$ cat src/rtl/matmul_sequencer.sv
// Sequencer for an external 8x8 weight-stationary systolic array: loads eight
// weight rows, streams A rows with result backpressure, then drains results.
module matmul_sequencer #(
    parameter int unsigned LATENCY  = 10,
    parameter int unsigned MAX_ROWS = 255
) (
    input  logic         clk,
    input  logic         rst_n,
    input  logic         start,
    input  logic [7:0]   n_rows,
    output logic         busy,
    output logic         done,
    input  logic         w_valid,
    output logic         w_ready,
    input  logic [63:0]  w_data,
    input  logic         a_valid,
    output logic         a_ready,
    input  logic [63:0]  a_data,
    output logic         r_valid,
    input  logic         r_ready,
    output logic [159:0] r_data,
    output logic         arr_load,
    output logic         arr_load_w,
    output logic [63:0]  arr_a,
    output logic [63:0]  arr_b,
    output logic [159:0] arr_c,
    input  logic [159:0] arr_out
);

    typedef enum logic [2:0] {IDLE, LOAD_W, STREAM, DRAIN, DONE} state_t;

    state_t      state;
    logic [7:0]  rows_q;
    logic [2:0]  w_cnt;
    logic [7:0]  in_cnt;
    logic [7:0]  out_cnt;
    logic [8:0]  adv_cnt;

    logic        advance_ok;
    logic        w_fire;
    logic        a_fire;
    logic        r_fire;
    logic        qualify;

    always_comb begin
        advance_ok = !r_valid || r_ready;
        w_ready    = (state == LOAD_W);
        w_fire     = w_ready && w_valid;
        arr_load_w = w_fire;
        arr_b      = w_fire ? w_data : '0;
        a_ready    = (state == STREAM) && advance_ok;
        a_fire     = a_ready && a_valid;
        arr_a      = a_fire ? a_data : '0;
        arr_load   = a_fire || ((state == DRAIN) && advance_ok);
        arr_c      = '0;
        r_data     = arr_out;
        r_fire     = r_valid && r_ready;
        // Advance k puts row k-(LATENCY-1) on arr_out once the edge completes.
        qualify    = arr_load
                     && (32'(adv_cnt) >= LATENCY - 32'd1)
                     && (32'(adv_cnt) <= LATENCY + 32'(rows_q) - 32'd2);
    end

    always_ff @(posedge clk or negedge rst_n) begin
        if (!rst_n) begin
            state   <= IDLE;
            rows_q  <= '0;
            w_cnt   <= '0;
            in_cnt  <= '0;
            out_cnt <= '0;
            adv_cnt <= '0;
            r_valid <= 1'b0;
            busy    <= 1'b0;
            done    <= 1'b0;
        end else begin
            done <= 1'b0;

            if (qualify)
                r_valid <= 1'b1;
            else if (r_fire)
                r_valid <= 1'b0;

            if (r_fire)
                out_cnt <= out_cnt + 8'd1;

            if (arr_load && (adv_cnt != '1))
                adv_cnt <= adv_cnt + 9'd1;

            case (state)
                IDLE: begin
                    if (start && (32'(n_rows) <= MAX_ROWS)) begin
                        rows_q  <= n_rows;
                        w_cnt   <= '0;
                        in_cnt  <= '0;
                        out_cnt <= '0;
                        adv_cnt <= '0;
                        r_valid <= 1'b0;
                        busy    <= 1'b1;
                        state   <= LOAD_W;
                    end
                end
                LOAD_W: begin
                    if (w_fire) begin
                        w_cnt <= w_cnt + 3'd1;
                        if (w_cnt == 3'd7) begin
                            if (rows_q != '0) begin
                                state <= STREAM;
                            end else begin
                                state <= DONE;
                                done  <= 1'b1;
                            end
                        end
                    end
                end
                STREAM: begin
                    if (a_fire) begin
                        in_cnt <= in_cnt + 8'd1;
                        if (in_cnt == rows_q - 8'd1)
                            state <= DRAIN;
                    end
                end
                DRAIN: begin
                    if (r_fire && (out_cnt == rows_q - 8'd1)) begin
                        state <= DONE;
                        done  <= 1'b1;
                    end
                end
                DONE: begin
                    busy  <= 1'b0;
                    state <= IDLE;
                end
                default: state <= IDLE;
            endcase
        end
    end

endmodule
$ cat config.mk
export PLATFORM = asap7
export DESIGN_NAME = matmul_sequencer
export DESIGN_NICKNAME = d
export VERILOG_FILES = /design/src/rtl/matmul_sequencer.sv
export SDC_FILE = /design/constraint.sdc
export NUM_CORES = 1
export LEC_CHECK = 0
export BUFFER_PORTS_ARGS = -buffer_cell BUFx4_ASAP7_75t_R
export CAP_MARGIN = 20
export CORE_AREA = 1.2 1.2 24.4 24.6
export CORNER = WC
export DETAILED_ROUTE_END_ITERATION = 6
export DIE_AREA = 0 0 25.6 25.8
export SLEW_MARGIN = 20
export SYNTH_ARGS = -nofsm -noshare
export SYNTH_HDL_FRONTEND = slang
export SYNTH_SLANG_ARGS = --single-unit
$ cat constraint.sdc
# times in ps, capacitances in fF
create_clock -name clk -period 630 [get_ports clk]
set_input_delay 126 -clock clk [delete_from_list [all_inputs] [get_ports clk]]
set_output_delay 126 -clock clk [all_outputs]
set_load 2 [all_outputs]
==> summary.md, run 1 <==
| Metric | Value |
|---|---|
| Status | `complete, no violations` |
| VDD IR max | `1568 uV` |
| IO Port Bufs | `276` |
| Clock buffer count from CTS | `5` |
| Main area contributors after synthesis | `BUFx2 33%, DFFASRHQNx1 20%, AND3x1 10%, AND2x2 8.7%, XNOR2x2 3.5%` |
| First-pass GRT wire length | `4020 um` |
| Max Slew Vio Count | `0` |
| Largest net degree at the start of global routing | `73` |
| Worst r2r src | `state[1]$_DFFE_PN0P_` |
| Remaining Overflow, GRT | `0` |
| RSZ-0062 raised after global routing | `true` |
| Seq/Total Area, Yosys | `0.2019` |
| Pleak | `1392 nW` |
| Worst-path fanout max | `72` |
| Share of layout cells above drive strength 1 | `0.4837` |
| MaxCap Viol Count | `0` |
| Top-area cell type share of the netlist area | `0.3254` |
| Initial DRT Pass Iterations | `4` |
| Type of the most critical hold path | `in -> async` |
| Die height | `25.80 um` |
| Pwr Density | `5365 nW/um^2` |
| Clk root buf | `BUFx8` |
| Hold Fails Final Rpt | `0` |
| Nets | `1222` |
| Routed wire per std cell | `2.757 um` |
| Final setup vio count | `0` |
| Pwr Total | `0.5213 mW` |
| All-Layer GR Usage | `0.05075` |
| Clk buf depth | `2` |
| M4 routed WL | `424 um` |
| Die W | `25.60 um` |
| Post-synth cell types | `39` |
| Worst rel slew slack | `0.4844` |
| Remaining DRCs | `0` |
| Fmax | `1.641 GHz` |
| Antenna Nets Post-Route | `0` |
| Crit path capture type | `output pin` |
| Critical Path AT | `483 ps` |
| Min Clock Period, post-route | `609.4 ps` |
| CP Launch Type | `register` |
| Ports | `757` |
| Initial Util | `0.1470` |
| CTS sink cnt | `42` |
| Vias in the first global route | `6279` |
| Worst-margin pin slew | `165.0 ps` |
| Starting DRT DRC Count | `118` |
| Critical path origin | `state[1]$_DFFE_PN0P_` |
| Synth Instances | `779` |
| Die Area | `660.5 sq um` |
| Synthesis Warnings | `1` |
| Core Area | `536.7 sq um` |
| Fin Setup TNS | `0 ps` |
| Ant diodes | `0` |
| Cell Area, Synth | `78.86 sq um` |
| Flops & latches, synth | `42` |
| Row cnt | `86` |
| CTS tree | `built` |
| Data required, critical path | `504 ps` |
| Wl on M2 | `774 um` |
| Syn avg cell area | `0.1012 sq um` |
| DP Worst Slack | `44.75 ps` |
| Placer Congestion | `0.5610` |
| Final WL | `3011 um` |
| Via density | `6.037` |
| H-tree lvl count | `2` |
| Post-DP HPWL | `2652 um` |
| Worst clock skew | `3.315 ps` |
| CP Class | `reg -> out` |
| Synthesis-to-finish area growth | `23.22%` |
| Total number of vias | `6592` |
| Setup ws final | `20.63 ps` |
| Cell taking the most area after synthesis | `BUFx2` |
| Routed wl M3 | `1165 um` |
| Tcrit/Tclk final | `0.9672` |
| Cts hold-fix bufs | `0` |
| CTS clk-pin slew, worst paths | `24 ps` |
| Worst-Skew Late Latency | `69 ps` |
stage by stage:
| stage | cells | util | instance area (sq um) | hold slack [ps] |
|---|---|---|---|---|
| floorplan | 979 | - | 87.61 | 96.94 |
| global placement | 1077 | 0.1777 | 95.38 | 105.5 |
| detailed placement | 1079 | 0.1783 | 95.67 | 106.2 |
| CTS | 1086 | 0.1802 | 96.72 | 92.14 |
| global route | 1092 | 0.1811 | 97.18 | 91.75 |
| finish | 1092 | 0.1811 | 97.18 | 87.40 |
registers in the layout, summed over array words and instances, names as in the netlist:
| name | flops |
|---|---|
| out_cnt | 8 |
| done | 1 |
| rows_q | 8 |
| state | 3 |
| adv_cnt | 9 |
| busy | 1 |
| r_valid | 1 |
| w_cnt | 3 |
| in_cnt | 8 |
critical path: stages (launching register included):
cell and delay, ps:
DFFASRHQNx1 117, INVx2 34, AND5x1 63, BUFx8 61, AND2x2 59, BUFx4 37
synthesized netlist by cell type, drive strengths merged:
| library cell | n |
|---|---|
| AO211 | 1 |
| OA211 | 6 |
| OR5 | 4 |
| OA22 | 1 |
| AO222 | 1 |
| XNOR2 | 17 |
| AND3 | 94 |
| NAND2 | 17 |
| OR4 | 6 |
| OR2 | 8 |
| TIEHI | 1 |
| OR3 | 10 |
| AO32 | 4 |
| AND2 | 79 |
| AO221 | 2 |
| AO21 | 19 |
| NOR3 | 3 |
| OA222 | 2 |
| DFFASRHQN | 42 |
| OAI21 | 11 |
| NOR2 | 17 |
| AND4 | 2 |
| OA31 | 1 |
| AOI21 | 3 |
| AND5 | 5 |
| INV | 30 |
| AO22 | 4 |
| AOI211 | 2 |
| OA21 | 12 |
| BUF | 359 |
| XOR2 | 13 |
| NAND3 | 2 |
| TIELO | 1 |
cells in the final DEF, fill, tap and decap left out, types with 2 or more instances in the layout:
cell type,netlist,layout
BUFx4,0,276
TIELOx1,1,160
AND3x1,94,94
AND2x2,78,78
DFFASRHQNx1,42,42
TIEHIx1,1,42
INVx1,29,28
AO21x1,19,19
NAND2x1,17,17
NOR2x1,17,17
XNOR2x2,17,17
XOR2x2,13,13
BUFx2,352,13
OA21x2,12,12
OAI21x1,11,11
OR3x1,9,9
OR2x2,8,8
OR4x1,6,6
OA211x2,6,6
BUFx8,0,6
AND5x1,5,5
AO22x1,4,4
AO32x1,4,4
BUFx6f,0,4
OR5x1,3,3
NOR3x1,3,3
AOI21x1,3,3
INVx2,1,2
OA222x2,2,2
AOI211x1,2,2
AND4x1,2,2
NAND3x1,2,2
AO221x1,2,2
power by group:
group | internal, mW | switching, mW
clock network | 0.0235 | 0.0196
registers | 0.0764 | 0.0352
logic | 0.202 | 0.164
final timing paths:
path                                               to  cells after the start  slack (ps)
worst max-delay path                        arr_a[27]                      5          21
worst min-delay path            rows_q[7]$_DFFE_PN0P_                      1          87
worst max register to register  in_cnt[5]$_DFFE_PN0P_                      7         101
worst min register to register       busy$_DFFE_PN0P_                      2         104
max in group asynchronous        out_cnt[2]$_DFF_PN0_                      1         502
min in group clk                rows_q[2]$_DFFE_PN0P_                      2          99
area by class of cell:
| type | instances | area, sq um |
|---|---|---|
| Sequential cell | 42 | 15.92 |
| Tie cell | 202 | 8.835 |
| Clock buffer | 7 | 1.021 |
| Tap cell | 172 | 5.016 |
| Fill cell | 2219 | 439.5 |
| Timing Repair Buffer | 293 | 29.82 |
| Multi-Input combinational cell | 346 | 35.23 |
| Inverter | 30 | 1.341 |
per-layer routing:
metal,global-route usage,part of all wire,vias to the layer above
M7,0,0,-
M6,0.01784,0.032,8
M5,0.05146,0.18,132
M4,0.02753,0.14,492
M3,0.08787,0.39,594
M2,0.07762,0.26,3085
M1,-,-,2281
cells by family (layout without fill, tap and decap cells):
logic type,after synthesis,count (layout),synth area share
other cells,2,202,0.001109
compound gates,69,69,0.1011
flops,42,42,0.2019
simple gates,247,247,0.2845
buf+inv,389,330,0.3503
xor+xnor,30,30,0.06101
timing repair:
item | CTS | global route
endpoints found under the hold margin | 0 | 0
setup buffers | 0 | 6
setup endpoints to repair | 34 | 51
gates resized for setup | 1 | 1
Power figures use the tool's default switching activity.
==> inputs of run 2 (changes only) <==
Clock period 630 ps to 535 ps, I/O delays scaled along.
==> summary.md, run 2 (synthesis results as in run 1) <==
| Metric | Value |
|---|---|
| Post-DP HPWL | `2717 um (+2.5%)` |
| Starting DRT DRC Count | `112 (-5.1%)` |
| Pwr Total | `0.6459 mW (+24%)` |
| Reg-to-Reg End | `in_cnt[4]$_DFFE_PN0P_` |
| Die W | `25.60 um (unchanged)` |
| Row cnt | `86 (unchanged)` |
| Type of the most critical hold path | `in -> async` |
| Placer Congestion | `0.5688 (+1.4%)` |
| Most common cell after layout, fill and taps aside | `BUFx4` |
| Final WL | `3054 um (+1.4%)` |
| Reg with most FFs | `adv_cnt` |
| Worst-Skew Late Latency | `70 ps (+2 ps)` |
| Worst-path fanout max | `42 (-42%)` |
| Remaining DRCs | `0 (unchanged)` |
| Crit path capture type | `output pin` |
| Min Clock Period, post-route | `538.1 ps` |
| Worst Setup EP | `arr_a[42]` |
| Flop2flop setup slack | `27 ps (-74 ps)` |
| Most frequent cells in the layout | `276 x BUFx4, 160 x TIELOx1, 92 x AND3x1` |
| Pwr Density | `6484 nW/um^2 (+21%)` |
| Core Area | `536.7 sq um (unchanged)` |
| Fin area | `99.61 sq um (+2.5%)` |
| Die Area | `660.5 sq um (unchanged)` |
| Initial Util | `0.1470 (unchanged)` |
| Initial DRT Pass Iterations | `4 (unchanged)` |
| Worst clock skew | `4.869 ps (+1.554 ps)` |
| Hold Fails Final Rpt | `0 (unchanged)` |
| MaxCap Viol Count | `0 (unchanged)` |
| Utilization after layout | `0.1856 (+0.004537)` |
| VDD IR max | `2302 uV (+47%)` |
| Worst r2r src | `state[1]$_DFFE_PN0P_` |
| Max Slew Vio Count | `0 (unchanged)` |
| Dpl cell area | `97.29 sq um (+1.7%)` |
| RSZ-0062 raised after global routing | `true` |
| Failing checks | `setup timing` |
| First-pass GRT wire length | `4106 um (+2.1%)` |
| Data required, critical path | `428 ps (-76 ps)` |
| Worst-margin pin slew | `164.9 ps (-0.06299 ps)` |
| CTS clk-pin slew, worst paths | `24 ps (about the same)` |
| Via density | `6.057 (+0.34%)` |
| Vias in the first global route | `6514 (+3.7%)` |
| Remaining Overflow, GRT | `0 (unchanged)` |
| Clk buf depth | `2 (unchanged)` |
| Pleak | `1446 nW (+3.9%)` |
| All-Layer GR Usage | `0.05157 (+0.0008250)` |
| Critical Path AT | `431 ps (-52 ps)` |
| Clock buffer count from CTS | `5 (unchanged)` |
| Final setup vio count | `21 (+21)` |
| Total number of vias | `6766 (+2.6%)` |
| Routed wire per std cell | `2.734 um (-0.84%)` |
| Cts hold-fix bufs | `0 (unchanged)` |
| Largest net degree at the start of global routing | `43 (-41%)` |
| Max reg flops | `9 (unchanged)` |
| Worst rel slew slack | `0.4846 (about the same)` |
| Antenna Nets Post-Route | `0 (unchanged)` |
| CP Launch Type | `register` |
| CTS tree | `built` |
| Die height | `25.80 um (unchanged)` |
| Ant diodes | `0 (unchanged)` |
| Fmax | `1.858 GHz` |
| Status | `complete, but fails checks` |
| Setup ws final | `-3.074 ps (-23.71 ps)` |
| Ports | `757 (unchanged)` |
| IO Port Bufs | `276 (unchanged)` |
| Synthesis-to-finish area growth | `26.31%` |
| Reg2Reg Depth | `10 (+3)` |
| Nets | `1246 (+2.0%)` |
| H-tree lvl count | `2 (unchanged)` |
| Critical path origin | `r_valid$_DFF_PN0_` |
| CP Class | `reg -> out` |
| Clk root buf | `BUFx8` |
| Tcrit/Tclk final | `1.006` |
| CTS sink cnt | `42 (unchanged)` |
| Share of layout cells above drive strength 1 | `0.5016 (+0.01789)` |
[run 2: power breakdown]
part           switching (mW)  internal [mW]
clock network          0.0248         0.0373
registers              0.0300         0.0898
logic                   0.210          0.252
total                   0.265          0.379
[run 2: worst min-delay path by stage]
stage               slack (ps)               endpoint            startpoint  cells after the start
global route                70  rows_q[2]$_DFFE_PN0P_                 rst_n                      1
global placement           106   adv_cnt[8]$_DFF_PN0_  adv_cnt[8]$_DFF_PN0_                      1
finish                      67  rows_q[2]$_DFFE_PN0P_                 rst_n                      1
detailed placement         107   adv_cnt[8]$_DFF_PN0_  adv_cnt[8]$_DFF_PN0_                      1
floorplan                   79   adv_cnt[0]$_DFF_PN0_                 rst_n                      0
CTS                         72  rows_q[2]$_DFFE_PN0P_                 rst_n                      1
[run 2: stage by stage]
stage,cells,TNS [ps],hold WS [ps],setup WS (ps)
2_1_floorplan,979,0,78.75,21.01
3_3_place_gp,1102,0,105.7,11.27
3_5_place_dp,1102,0,106.8,6.218
4_1_cts,1117,-1.356,72.07,-1.356
5_1_grt,1117,-462.8,69.96,-13.45
6_report,1117,-36.27,66.60,-3.074
[run 2: layer usage]
layer  up-vias  share of wire  global-route usage  wire length (um)
M4         483           0.15             0.03105               470
M1        2330              -                   -                 -
M3         631           0.39             0.09037              1188
M7           -              0                   0                 0
M6           4          0.032             0.01784                99
M5         134           0.18             0.05140               551
M2        3184           0.24             0.07577               744
[run 2: worst max-delay path, cell delays in order (launching register included)]
cell and delay, ps:
DFFASRHQNx1 86, OR2x2 44, AND5x1 71, BUFx10 46
AND2x2 49, BUFx4 37
[run 2: area by class of cell]
cell class              instances  area (sq um)
multi-input cells             346         35.31
flip-flops and latches         42         15.92
repair buffers                317         31.84
well taps                     172         5.016
inverters                      30         1.356
fillers                      2247         437.1
tie cells                     202         8.835
clock buffers                   8         1.327
[run 2: repair_timing]
| item | 4_1_cts | 5_1_grt |
|---|---|---|
| hold endpoints to repair | 0 | 0 |
| gates resized for setup | 8 | 6 |
| setup endpoints to repair | 128 | 80 |
| setup buffers | 7 | 0 |
| cloned | 0 | 0 |
